<file path="config.mk">
export PLATFORM = ihp-sg13g2
export DESIGN_NAME = wrr_burst_scheduler_flat
export DESIGN_NICKNAME = d
export VERILOG_FILES = /design/src/rtl/wrr_burst_scheduler_if.sv /design/src/rtl/wrr_burst_scheduler.sv /design/src/flat_wrapper.sv
export SDC_FILE = /design/constraint.sdc
export NUM_CORES = 1
export LEC_CHECK = 0
export ABC_AREA = 1
export BUFFER_PORTS_ARGS = -buffer_cell sg13g2_buf_2
export CORE_ASPECT_RATIO = 0.8
export CORE_MARGIN = 25
export CORE_UTILIZATION = 25
export DETAILED_ROUTE_END_ITERATION = 12
export SYNTH_ARGS = -nofsm -noshare
export SYNTH_HDL_FRONTEND = slang
export SYNTH_SLANG_ARGS = --single-unit
</file>
<file path="constraint.sdc">
create_clock -name clk -period 5.3 [get_ports clk]
set_clock_uncertainty 0.2 [all_clocks]
set_input_delay 0.53 -clock clk [delete_from_list [all_inputs] [get_ports clk]]
set_output_delay 0.53 -clock clk [all_outputs]
set_load 0.02 [all_outputs]
</file>
<file path="src/rtl/wrr_burst_scheduler_if.sv">
// rtl/wrr_burst_scheduler_if.sv - request/grant bundle between requesters and the burst scheduler
interface wrr_burst_scheduler_if #(
  parameter int WW = 4
);
  logic [3:0]      i_req;
  logic [4*WW-1:0] i_weight;
  logic            i_beat;
  logic [3:0]      o_grant;
  logic [1:0]      o_grant_id;
  logic            o_timeout;

  modport master (
    output i_req, i_weight, i_beat,
    input  o_grant, o_grant_id, o_timeout
  );

  modport slave (
    input  i_req, i_weight, i_beat,
    output o_grant, o_grant_id, o_timeout
  );
endinterface

</file>
<file path="src/rtl/wrr_burst_scheduler.sv">
// rtl/wrr_burst_scheduler.sv - weighted round-robin burst arbiter with idle-owner timeout
module wrr_burst_scheduler #(
  parameter int TIMEOUT = 16,
  parameter int WW      = 4
) (
  input logic                   clk,
  input logic                   i_rst,
  wrr_burst_scheduler_if.slave  bus
);
  localparam int TW = $clog2(TIMEOUT);

  typedef enum logic {IDLE, ACTIVE} state_t;

  state_t        state, state_nx;
  logic [3:0]    grant, grant_nx;
  logic [1:0]    grant_id, id_nx;
  logic          timeout_q, timeout_nx;
  logic [1:0]    ptr, ptr_nx;
  logic [WW-1:0] credit, credit_nx;
  logic [TW-1:0] timer, timer_nx;

  logic [WW-1:0] weight_arr [4];
  logic          found;
  logic [1:0]    pick;
  logic [1:0]    idx;
  logic          drop, done, expire;

  // Split the packed weight bus into one entry per requester.
  always_comb begin
    for (int k = 0; k < 4; k++) begin
      weight_arr[k] = bus.i_weight[k*WW +: WW];
    end
  end

  // Round-robin search: first requesting index starting at ptr, wrapping modulo 4.
  always_comb begin
    found = 1'b0;
    pick  = ptr;
    idx   = ptr;
    for (int i = 0; i < 4; i++) begin
      idx = ptr + 2'(i);
      if (!found && bus.i_req[idx]) begin
        found = 1'b1;
        pick  = idx;
      end
    end
  end

  // Release causes while a burst is in progress; a dropped request suppresses the timeout flag.
  always_comb begin
    drop   = !bus.i_req[grant_id];
    done   = bus.i_beat && (credit <= WW'(1));
    expire = !bus.i_beat && (timer == TW'(TIMEOUT - 1));
  end

  // Next-state and next-output logic for the IDLE/ACTIVE controller.
  always_comb begin
    state_nx   = state;
    grant_nx   = grant;
    id_nx      = grant_id;
    timeout_nx = 1'b0;
    ptr_nx     = ptr;
    credit_nx  = credit;
    timer_nx   = timer;
    case (state)
      IDLE: begin
        if (found) begin
          state_nx  = ACTIVE;
          grant_nx  = 4'b0001 << pick;
          id_nx     = pick;
          ptr_nx    = pick + 2'd1;
          credit_nx = (weight_arr[pick] == '0) ? WW'(1) : weight_arr[pick];
          timer_nx  = '0;
        end
      end
      ACTIVE: begin
        if (bus.i_beat) begin
          if (credit > WW'(1)) begin
            credit_nx = credit - WW'(1);
          end
          timer_nx = '0;
        end else if (!expire) begin
          timer_nx = timer + TW'(1);
        end
        if (drop || done || expire) begin
          state_nx   = IDLE;
          grant_nx   = 4'b0000;
          timeout_nx = expire && !drop;
        end
      end
      default: begin
        state_nx = IDLE;
        grant_nx = 4'b0000;
      end
    endcase
  end

  // State and output registers; reset forces IDLE and restarts the search at requester 0.
  always_ff @(posedge clk) begin
    if (i_rst) begin
      state     <= IDLE;
      grant     <= 4'b0000;
      grant_id  <= 2'd0;
      timeout_q <= 1'b0;
      ptr       <= 2'd0;
      credit    <= '0;
      timer     <= '0;
    end else begin
      state     <= state_nx;
      grant     <= grant_nx;
      grant_id  <= id_nx;
      timeout_q <= timeout_nx;
      ptr       <= ptr_nx;
      credit    <= credit_nx;
      timer     <= timer_nx;
    end
  end

  assign bus.o_grant    = grant;
  assign bus.o_grant_id = grant_id;
  assign bus.o_timeout  = timeout_q;
endmodule

</file>
<file path="src/flat_wrapper.sv">
// flat-port wrapper written by rule: the top's interface ports become plain ports
module wrr_burst_scheduler_flat 
#(
  parameter int TIMEOUT = 16,
  parameter int WW      = 4
)
  (clk, i_rst, bus_i_req, bus_i_weight, bus_i_beat, bus_o_grant, bus_o_grant_id, bus_o_timeout);
  wrr_burst_scheduler_if #(.WW(WW)) bus_i ();
  input logic clk;
  input logic i_rst;
  input wire logic [$bits(bus_i.i_req)-1:0] bus_i_req;
  input wire logic [$bits(bus_i.i_weight)-1:0] bus_i_weight;
  input wire logic [$bits(bus_i.i_beat)-1:0] bus_i_beat;
  output wire logic [$bits(bus_i.o_grant)-1:0] bus_o_grant;
  output wire logic [$bits(bus_i.o_grant_id)-1:0] bus_o_grant_id;
  output wire logic [$bits(bus_i.o_timeout)-1:0] bus_o_timeout;
  assign bus_i.i_req = bus_i_req;
  assign bus_i.i_weight = bus_i_weight;
  assign bus_i.i_beat = bus_i_beat;
  assign bus_o_grant = bus_i.o_grant;
  assign bus_o_grant_id = bus_i.o_grant_id;
  assign bus_o_timeout = bus_i.o_timeout;
  wrr_burst_scheduler #(.TIMEOUT(TIMEOUT), .WW(WW)) u_core (.clk(clk), .i_rst(i_rst), .bus(bus_i));
endmodule
</file>
==> results of run 1 <==
-- power groups by stage --
stage / registers, mW / logic (mW) / clock network, mW
after global placement: 0.262 / 0.390 / 0
after floorplan: 0.260 / 0.316 / 0
after detailed placement: 0.263 / 0.399 / 0
after CTS: 0.261 / 0.401 / 0.0694
after global routing: 0.265 / 0.455 / 0.0755
final: 0.260 / 0.396 / 0.0678
-- layer usage --
| layer | share of wire (%) | GRT usage [%] | vias up |
|---|---|---|---|
| Metal4 | 0.84 | 0 | 0 |
| Metal2 | 45 | 6.48 | 578 |
| Metal3 | 54 | 6.34 | 8 |
| Metal1 | - | - | 759 |
| Metal5 | 0 | 0 | - |
-- metrics by stage --
step	std cells	instance area, um2	hold slack, ns	total power, mW
6_report	258	2920	0.0902	0.724
5_1_grt	258	2920	0.111	0.795
4_1_cts	258	2920	0.0921	0.731
3_5_place_dp	251	2830	0.0799	0.662
3_3_place_gp	251	2830	0.0801	0.652
2_1_floorplan	222	2610	0.0646	0.576
-- flip-flops by register name (all words and copies together) (netlist names) --
register and flops:
u_core.ptr 2, u_core.bus.o_timeout 1, u_core.bus.o_grant 4, u_core.timer 4
u_core.bus.o_grant_id 2, u_core.credit 4, u_core.state 1
-- final timing paths --
kind	from	slack, ns	cells after the start	endpoint
worst max-delay path	u_core.ptr[0]$_SDFFE_PP0P_	3.10	15	u_core.credit[0]$_SDFFE_PP0P_
worst min-delay path	u_core.timer[3]$_SDFFE_PP0P_	0.09	2	u_core.timer[3]$_SDFFE_PP0P_
worst max register to register	u_core.ptr[0]$_SDFFE_PP0P_	3.10	15	u_core.credit[0]$_SDFFE_PP0P_
worst min register to register	u_core.timer[3]$_SDFFE_PP0P_	0.09	2	u_core.timer[3]$_SDFFE_PP0P_
-- cell usage in the layout (no fill, tap or decap), types with 5 or more instances in the layout --
cell type / Yosys / routed
a21oi_1: 15 / 15
buf_2: 2 / 29
buf_4: 0 / 5
dfrbpq_1: 18 / 18
inv_1: 20 / 22
nand2_1: 56 / 56
nand2_2: 7 / 7
nand3_1: 17 / 17
nor2_1: 22 / 22
nor2_2: 5 / 5
nor2b_1: 5 / 5
nor3_1: 8 / 8
o21ai_1: 8 / 8
tiehi: 1 / 18
-- tightest hold or removal path, cell delays in order, from the launching register on --
cell,delay (ns)
dfrbpq_1,0.18
a21oi_1,0.05
nor4_1,0.04
-- kinds of logic (layout without fill, tap and decap cells) --
logic type / count (synthesis) / after routing / synth area share (%)
buffers and inverters: 25 / 61 / 7.51
xor gates and xnor gates: 7 / 7 / 4.08
AOI/OAI and AO/OA: 26 / 26 / 9.70
other: 1 / 18 / 0.292
DFF: 18 / 18 / 35.5
muxes: 1 / 1 / 0.729
and+or+nand+nor: 127 / 127 / 42.2
-- layout make-up --
| cell class | instances | area, um2 | share of cell area, % |
|---|---|---|---|
| sequential | 18 | 882 | 30.2 |
| multi-input combinational | 161 | 1410 | 48.4 |
| clock buffer | 5 | 72.6 | 2.49 |
| timing repair buffer | 33 | 292 | 10.0 |
| inverter | 21 | 116 | 3.98 |
| tie | 18 | 131 | 4.48 |
| clock inverter | 2 | 10.9 | 0.373 |
==> out/summary.txt, run 1 <==
fin util = 30.2%
setup TNS = 0 ns
Metal3 WL = 2.84 mm
WL/cell = 20.3 um
Cell variety after synth = 25
first-pass GRT wire length = 8.30 mm
LEAKAGE = 424 nW
Worst-Margin Slew = 0.345 ns
Worst Setup Start Kind = register
antenna violations before repair = 0
Die Ht = 139 um
Top FF cell, synth = dfrbpq_1
Die ar. = 22500 um2
Root Buffer = buf_4
CP peak stage delay = 0.29 ns
slowest CP cell = xnor2_1
drt pass-1 iters = 4
Clock Power Share = 9.4%
detailed placement HPWL = 4.42 mm
Tightest Hold Check Type = register to register
Initial Utilization = 25.8%
Synth Warn # = 1
vias = 1345
outcome = finished clean
fmax = 0.455 GHz
TritonCTS clock tree = done
crit path kind = register to register
NetSw = 0.311 mW
Remaining DRCs = 0
max_cap viols = 0
PwrDens = 248 nW/um2
GPL Wtd Cong = 0.553
Flop pwr share = 35.9%
mean post-synth cell area = 12.1 um2
RSZ-0062 raised after global routing = false
number of buffers created by CTS = 5
most numerous cell in the Yosys netlist = nand2_1
Clock Latency Late Sink = 0.18 ns
I/O pin count = 30
Slew Viols, Final = 0
wirelength, routed = 5.24 mm
Final Setup Violations = 0
max-fanout violation count = 0
initial DRC count = 49
Cell Chain, Critical Path = buf_1 -> xor2_1 -> nand2_1 -> o21ai_1 -> nand3_1 -> nand2_2 -> xnor2_1 -> nor2_2 -> nand2_1 -> nand2_2 -> nor2_2 -> nand2_2 -> nor2_2 -> nor2_1 -> nor2b_2
Worst EP required = 5.17 ns
fin crit share = 41.5%
Final ANT Viol Nets = 0
Clock Tree Buf Depth = 2
final hold vios = 0
die span in x = 162 um
Via density = 5.21
total grt overflow = 0
Worst Setup End Kind = register
Switching Fraction = 43.0%
vias in the first global route = 1420
Post-Syn Area = 2490 um2
#FFs+latches synth = 18
largest net degree at the start of global routing = 9
Metal2 Wirelength = 2.36 mm
Final Worst Setup Slack = 3.10 ns
P_int = 0.413 mW
Post-synth top cells = 56 x nand2_1, 22 x nor2_1, 20 x inv_1, 18 x dfrbpq_1, 17 x nand3_1
PostCTS Resize Cnt = 0
total track usage = 3.21%
Syn-to-layout area delta = 17.2%
worst vdd ir = 2.10 mV
Metal4 Wirelength = 44 um
register area share after synthesis = 35.5%
Clock transition at path regs = 0.04 ns
post-synth top area cell = dfrbpq_1
core area = 9640 um2
Setup Fix Bufs, Post-CTS = 0
NumNets Final = 281
htree depth = 2
FP Rows = 23
Antenna Cells = 0
Sink Count = 18
port bufs = 29
CP arrival = 2.07 ns
largest cells by area after synthesis = dfrbpq_1 35%, nand2_1 16%, nor2_1 6.4%
num tapcells = 0
share of post-route cells with drive strength above 1 = 19.4%
relative slew slack = 86.3%
Worst Path Buf+Inv = 1
Critical Path Fanout Max = 8
crit path time final = 2.20 ns
filler cell count = 687
combinational power share = 54.7%
Hold-fix buffers, CTS = 0
post-synth top area share = 35.5%
Post-Syn Instances = 205
pre-CTS WS = 2.95 ns
Crit path max-delay family = simple AND/OR/NAND/NOR gates
Note: power is estimated with default switching activity, not from simulation.
==> run 2: changes to the inputs <==
==> constraint.sdc (replaced) <==
create_clock -name clk -period 2.2 [get_ports clk]
set_clock_uncertainty 0.2 [all_clocks]
set_input_delay 0.22 -clock clk [delete_from_list [all_inputs] [get_ports clk]]
set_output_delay 0.22 -clock clk [all_outputs]
set_load 0.02 [all_outputs]
==> run 2 against run 1 <==
  * Sequential power up 140%
  * First-iteration DRC count up 43%
  * Via count rose by 2.5%
  * Combinational power increased to 2.6 times the previous value
  * Final cell count up 2.7%
  * Setup slack got worse by 2.9 ns
  * Design area is 2.3% higher
  * Highest routed layer unchanged
  * Die area unchanged
  * Largest power group unchanged
==> out/summary.txt, run 2 (synthesis gave the netlist of run 1 again) <==
crit path kind = register to register
Antenna Cells = 0 (unchanged)
setup TNS = 0 ns (unchanged)
total track usage = 3.28% (+0.061 points)
PwrDens = 606 nW/um2 (+140%)
Syn-to-layout area delta = 19.9%
fin util = 30.9% (+0.70 points)
Tightest Hold Check Type = input pin to register
Clock Tree Buf Depth = 2 (unchanged)
Worst-Margin Slew = 0.188 ns (-0.156 ns)
Die ar. = 22500 um2 (unchanged)
final std cells w/o fill = 265 (+2.7%)
Worst Setup Start Kind = register
most frequent cells in the layout = 55 x nand2_1, 30 x buf_2, 22 x inv_1, 22 x nor2_1, 18 x tiehi
Seq. cell area = 884 um2 (+0.21%)
initial DRC count = 70 (+43%)
fmax = 0.504 GHz (+11%)
Via density = 5.20 (-0.18%)
most used cell, CP = nand2_2
Root Buffer = buf_4
slowest CP cell = dfrbpq_2
wirelength, routed = 5.39 mm (+2.8%)
relative slew slack = 92.5% (+6.2 points)
filler cell count = 673 (-2.0%)
port bufs = 29 (unchanged)
number of buffers created by CTS = 5 (unchanged)
FP Rows = 23 (unchanged)
Cell Chain, Critical Path = buf_1 -> xnor2_1 -> nand2_1 -> nand2_2 -> nor2b_2 -> nand3_1 -> nand2_2 -> xnor2_1 -> buf_2 -> buf_1 -> nand3_1 -> nand2_2 -> nor2_2 -> nand2_2 -> nor2_2 -> nor2_1 -> nor2b_2
Slew Viols, Final = 0 (unchanged)
Initial Utilization = 25.8% (unchanged)
crit path time final = 1.98 ns (-0.215 ns)
CP peak stage delay = 0.23 ns (-0.06 ns)
leading cell type in the layout, fill and taps excluded = nand2_1
vias = 1379 (+2.5%)
htree depth = 2 (unchanged)
Post-DP Area = 2840 um2 (+0.26%)
Worst Path Buf+Inv = 3 (+2)
total grt overflow = 0 (unchanged)
Sink Count = 18 (unchanged)
max-fanout violation count = 0 (unchanged)
Worst EP required = 2.08 ns (-3.09 ns)
Critical Path Fanout Max = 8 (unchanged)
worst vdd ir = 6.50 mV (+210%)
GPL Wtd Cong = 0.541 (-2.2%)
Final ANT Viol Nets = 0 (unchanged)
vias in the first global route = 1416 (-0.28%)
WL/cell = 20.3 um (+0.11%)
largest net degree at the start of global routing = 9 (unchanged)
num tapcells = 0 (unchanged)
Clock transition at path regs = 0.04 ns (about the same)
Remaining DRCs = 0 (unchanged)
NumNets Final = 288 (+2.5%)
first-pass GRT wire length = 8.27 mm (-0.43%)
TritonCTS clock tree = done
core area = 9640 um2 (unchanged)
outcome = finished clean
final hold vios = 0 (unchanged)
Clock Latency Late Sink = 0.19 ns (about the same)
I/O pin count = 30 (unchanged)
Cells after DPL = 252 (+0.40%)
RSZ-0062 raised after global routing = false
Die Ht = 139 um (unchanged)
die span in x = 162 um (unchanged)
R2R setup slack = 0.22 ns (-2.88 ns)
Crit path max-delay family = simple AND/OR/NAND/NOR gates
share of post-route cells with drive strength above 1 = 20.0% (+0.62 points)
max_cap viols = 0 (unchanged)
drt pass-1 iters = 4 (unchanged)
detailed placement HPWL = 4.48 mm (+1.2%)
Worst Setup End Kind = register
area of the multi-input gates = 1420 um2 (+0.26%)
LEAKAGE = 424 nW (about the same)
post-route cell area = 2980 um2 (+2.3%)
antenna violations before repair = 0 (unchanged)
Final Setup Violations = 0 (unchanged)
CP arrival = 1.86 ns (-0.21 ns)
fin crit share = 90.1% (+49 points)
[run 2: routing by layer]
| layer | up-vias | routed length [um] | global-route usage, % |
|---|---|---|---|
| Metal4 | 0 | 61 | 0 |
| Metal1 | 771 | - | - |
| Metal2 | 590 | 2460 | 6.92 |
| Metal3 | 18 | 2860 | 6.22 |
| Metal5 | - | 0 | 0 |
[run 2: cell type report]
type | count | area share, %
Tie cell | 18 | 4.38
Sequential cell | 18 | 29.6
Multi-Input combinational cell | 161 | 47.4
Inverter | 21 | 3.89
Clock inverter | 2 | 0.365
Timing Repair Buffer | 40 | 11.9
Clock buffer | 5 | 2.43
[run 2: power by group]
group	total (mW)	switching, mW	internal, mW
Combinational	1.01	0.630	0.384
Clock	0.166	0.0792	0.0862
Sequential	0.629	0.0609	0.568
[run 2: worst paths after layout]
path | cells past startpoint | startpoint | end
max | 17 | u_core.ptr[0]$_SDFFE_PP0P_ | u_core.credit[0]$_SDFFE_PP0P_
min | 4 | bus_i_beat | u_core.timer[3]$_SDFFE_PP0P_
max reg2reg | 17 | u_core.ptr[0]$_SDFFE_PP0P_ | u_core.credit[0]$_SDFFE_PP0P_
min reg2reg | 2 | u_core.timer[2]$_SDFFE_PP0P_ | u_core.timer[2]$_SDFFE_PP0P_
[run 2: per-stage QoR]
stage / hold slack, ns / total power, mW / setup slack (ns)
2_1_floorplan: 0.0646 / 1.39 / 0.439
3_3_place_gp: 0.0779 / 1.58 / 0.179
3_5_place_dp: 0.0868 / 1.60 / 0.0825
4_1_cts: 0.0679 / 1.76 / 0.0713
5_1_grt: 0.0802 / 1.98 / 0.0395
6_report: 0.0739 / 1.81 / 0.217
[run 2: worst register-to-register path: stages, from the launching register on]
cell,delay [ns]
dfrbpq_2,0.23
buf_1,0.14
xnor2_1,0.13
nand2_1,0.06
nand2_2,0.08
nor2b_2,0.08
nand3_1,0.15
nand2_2,0.07
xnor2_1,0.15
buf_2,0.13
buf_1,0.09
nand3_1,0.10
nand2_2,0.05
nor2_2,0.04
nand2_2,0.04
nor2_2,0.03
nor2_1,0.07
nor2b_2,0.04
[run 2: timing repair]
action,4_1_cts,5_1_grt
setup buffers,0,5
endpoints found under the setup margin,0,4
resized for setup,0,2
hold buffers,1,0
endpoints found under the hold margin,2,0
==> run 3: changes to the inputs <==
--- a/config.mk
+++ b/config.mk
@@ -8,7 +8,7 @@
 export ABC_AREA = 1
 export BUFFER_PORTS_ARGS = -buffer_cell sg13g2_buf_2
 export CORE_ASPECT_RATIO = 0.8
-export CORE_MARGIN = 25
+export CORE_MARGIN = 22
 export CORE_UTILIZATION = 25
 export DETAILED_ROUTE_END_ITERATION = 12
 export SYNTH_ARGS = -nofsm -noshare
==> run 3 against run 2 <==
  * Sequential power about the same
  * Total power down 0.80%
  * Register-to-register slack about the same
  * Routed wire length down 2.6%
  * Largest power group unchanged
==> out/summary.txt, run 3 (synthesis gave the netlist of run 1 again) <==
most used cell, CP = nand2_1
FP Rows = 23 (unchanged)
TritonCTS clock tree = done
Die Ht = 133 um (-4.3%)
Worst Setup Start Kind = register
wirelength, routed = 5.24 mm (-2.6%)
initial DRC count = 46 (-34%)
Via density = 5.24 (+0.76%)
RSZ-0062 raised after global routing = false
first-pass GRT wire length = 8.31 mm (+0.52%)
number of buffers created by CTS = 5 (unchanged)
worst vdd ir = 4.13 mV (-37%)
PwrDens = 604 nW/um2 (-0.32%)
Critical Path Fanout Max = 8 (unchanged)
filler cell count = 685 (+1.8%)
GRT Metal3 Usage = 7.02% (+0.80 points)
vias = 1379 (unchanged)
Antenna Cells = 0 (unchanged)
Metal4 Wirelength = 46 um (-25%)
leading cell type in the layout, fill and taps excluded = nand2_1
Worst Path Buf+Inv = 2 (-1)
relative slew slack = 92.3% (-0.23 points)
Tot Pwr = 1.79 mW (-0.80%)
Worst-Margin Slew = 0.194 ns (+0.00577 ns)
crit path time final = 1.98 ns (-0.00609 ns)
max_cap viols = 0 (unchanged)
die span in x = 156 um (-3.7%)
largest net degree at the start of global routing = 9 (unchanged)
crit path kind = register to register
fin crit share = 89.8% (-0.28 points)
Root Buffer = buf_4
capture point of the worst path = u_core.credit[1]$_SDFFE_PP0P_
vias in the first global route = 1454 (+2.7%)
port bufs = 29 (unchanged)
final std cells w/o fill = 263 (-0.75%)
share of post-route cells with drive strength above 1 = 20.2% (+0.15 points)
Final ANT Viol Nets = 0 (unchanged)
most frequent cells in the layout = 55 x nand2_1, 31 x buf_2, 22 x inv_1, 22 x nor2_1
Metal2 Wirelength = 2.28 mm (-7.1%)
Top Usage Layer GRT = Metal2
R2R setup slack = 0.22 ns (about the same)
antenna violations before repair = 0 (unchanged)
detailed placement HPWL = 4.28 mm (-4.4%)
Sink Count = 18 (unchanged)
fmax = 0.506 GHz (+0.31%)
Worst Setup End Kind = register
Metal2 global-route usage = 7.14% (+0.22 points)
total grt overflow = 0 (unchanged)
Cell Chain, Critical Path = buf_2 -> xnor2_1 -> nand2_1 -> nand2_2 -> nand3_1 -> nand2_1 -> nand2_1 -> nand3_1 -> nand2_2 -> buf_1 -> nand3_1 -> nand2_1 -> nor2_2 -> nor2_1 -> nor3_1 -> nor2_1
Syn-to-layout area delta = 19.3%
max-fanout violation count = 0 (unchanged)
core area = 9680 um2 (+0.43%)
GPL Wtd Cong = 0.552 (+2.0%)
LEAKAGE = 425 nW (+0.41%)
setup TNS = 0 ns (unchanged)
Clock transition at path regs = 0.04 ns (about the same)
outcome = finished clean
num tapcells = 0 (unchanged)
CP arrival = 1.85 ns (about the same)
Metal3 WL = 2.91 mm (+1.7%)
Crit path max-delay family = simple AND/OR/NAND/NOR gates
Reg-to-Reg Start = u_core.ptr[0]$_SDFFE_PP0P_
R2R depth = 16 (-1)
Crit path depth = 16 (-1)
Final Setup Violations = 0 (unchanged)
total track usage = 3.55% (+0.27 points)
slowest CP cell = dfrbpq_1
CP peak stage delay = 0.27 ns (+0.04 ns)
Worst EP required = 2.07 ns (about the same)
Slew Viols, Final = 0 (unchanged)
Initial Utilization = 25.7% (-0.11 points)
Clock Tree Buf Depth = 2 (unchanged)
NumNets Final = 286 (-0.69%)
htree depth = 2 (unchanged)
grt Metal4 use = 0% (unchanged)
crit path launch = u_core.ptr[0]$_SDFFE_PP0P_
Remaining DRCs = 0 (unchanged)
worst reg2reg endpoint = u_core.credit[1]$_SDFFE_PP0P_
WL/cell = 19.9 um (-1.9%)
Cells after DPL = 253 (+0.40%)
I/O pin count = 30 (unchanged)
Tightest Hold Check Type = register to register
Die ar. = 20700 um2 (-7.9%)
final hold vios = 0 (unchanged)
Clock Latency Late Sink = 0.19 ns (about the same)
drt pass-1 iters = 4 (unchanged)
run 3: changes by cell type in the layout (fill, tap and decap cells not counted), sizes merged:
cell,change
buf,-2
run 3: power by group:
group | switching [mW] | internal, mW | total [mW]
combinational | 0.623 | 0.375 | 0.999
sequential | 0.0599 | 0.566 | 0.626
clock | 0.0827 | 0.0863 | 0.169
run 3: cell type report:
cell class                 instances  area (um2)  share of cell area [%]
timing repair buffer              38         341                    11.5
clock buffer                       5        72.6                    2.44
inverter                          21         116                    3.91
clock inverter                     2        10.9                   0.367
tie                               18         131                    4.40
multi-input combinational        161        1420                    47.7
sequential                        18         882                    29.7
run 3: worst register-to-register path: stages, from the launching register on:
cell	delay, ns
dfrbpq_1	0.27
buf_2	0.14
xnor2_1	0.13
nand2_1	0.09
nand2_2	0.06
nand3_1	0.11
nand2_1	0.06
nand2_1	0.06
nand3_1	0.06
nand2_2	0.10
buf_1	0.15
nand3_1	0.06
nand2_1	0.08
nor2_2	0.09
nor2_1	0.04
nor3_1	0.11
nor2_1	0.05
run 3: through the flow:
step / utilization (%) / setup WS [ns] / cell area [um2] / hold slack, ns
after floorplan: - / 0.439 / 2610 / 0.0646
after global placement: 29.4 / 0.181 / 2850 / 0.0765
after detailed placement: 29.4 / 0.161 / 2850 / 0.0832
after CTS: 30.4 / 0.139 / 2950 / 0.0856
after global routing: 30.7 / 0.0105 / 2970 / 0.0933
final: 30.7 / 0.224 / 2970 / 0.0946
run 3: metal layers:
| metal | up-vias | share of wire [%] |
|---|---|---|
| Metal5 | - | 0 |
| Metal4 | 0 | 0.88 |
| Metal3 | 7 | 56 |
| Metal2 | 604 | 44 |
| Metal1 | 768 | - |
run 3: what timing repair did:
action	CTS	global route
endpoints found under the hold margin	2	0
setup endpoints to repair	0	4
setup buffers	0	2
resized for setup	0	2
hold buffers	1	0
run 3: worst min path at each step:
| stage | startpoint | to | slack [ns] | depth (start not counted) |
|---|---|---|---|---|
| global placement | u_core.timer[2]$_SDFFE_PP0P_ | u_core.timer[2]$_SDFFE_PP0P_ | 0.08 | 2 |
| global route | bus_i_beat | u_core.timer[3]$_SDFFE_PP0P_ | 0.09 | 4 |
| CTS | bus_i_beat | u_core.timer[3]$_SDFFE_PP0P_ | 0.09 | 4 |
| detailed placement | u_core.timer[2]$_SDFFE_PP0P_ | u_core.timer[2]$_SDFFE_PP0P_ | 0.08 | 2 |
| floorplan | u_core.timer[2]$_SDFFE_PP0P_ | u_core.timer[2]$_SDFFE_PP0P_ | 0.06 | 2 |
| finish | u_core.timer[2]$_SDFFE_PP0P_ | u_core.timer[2]$_SDFFE_PP0P_ | 0.09 | 2 |
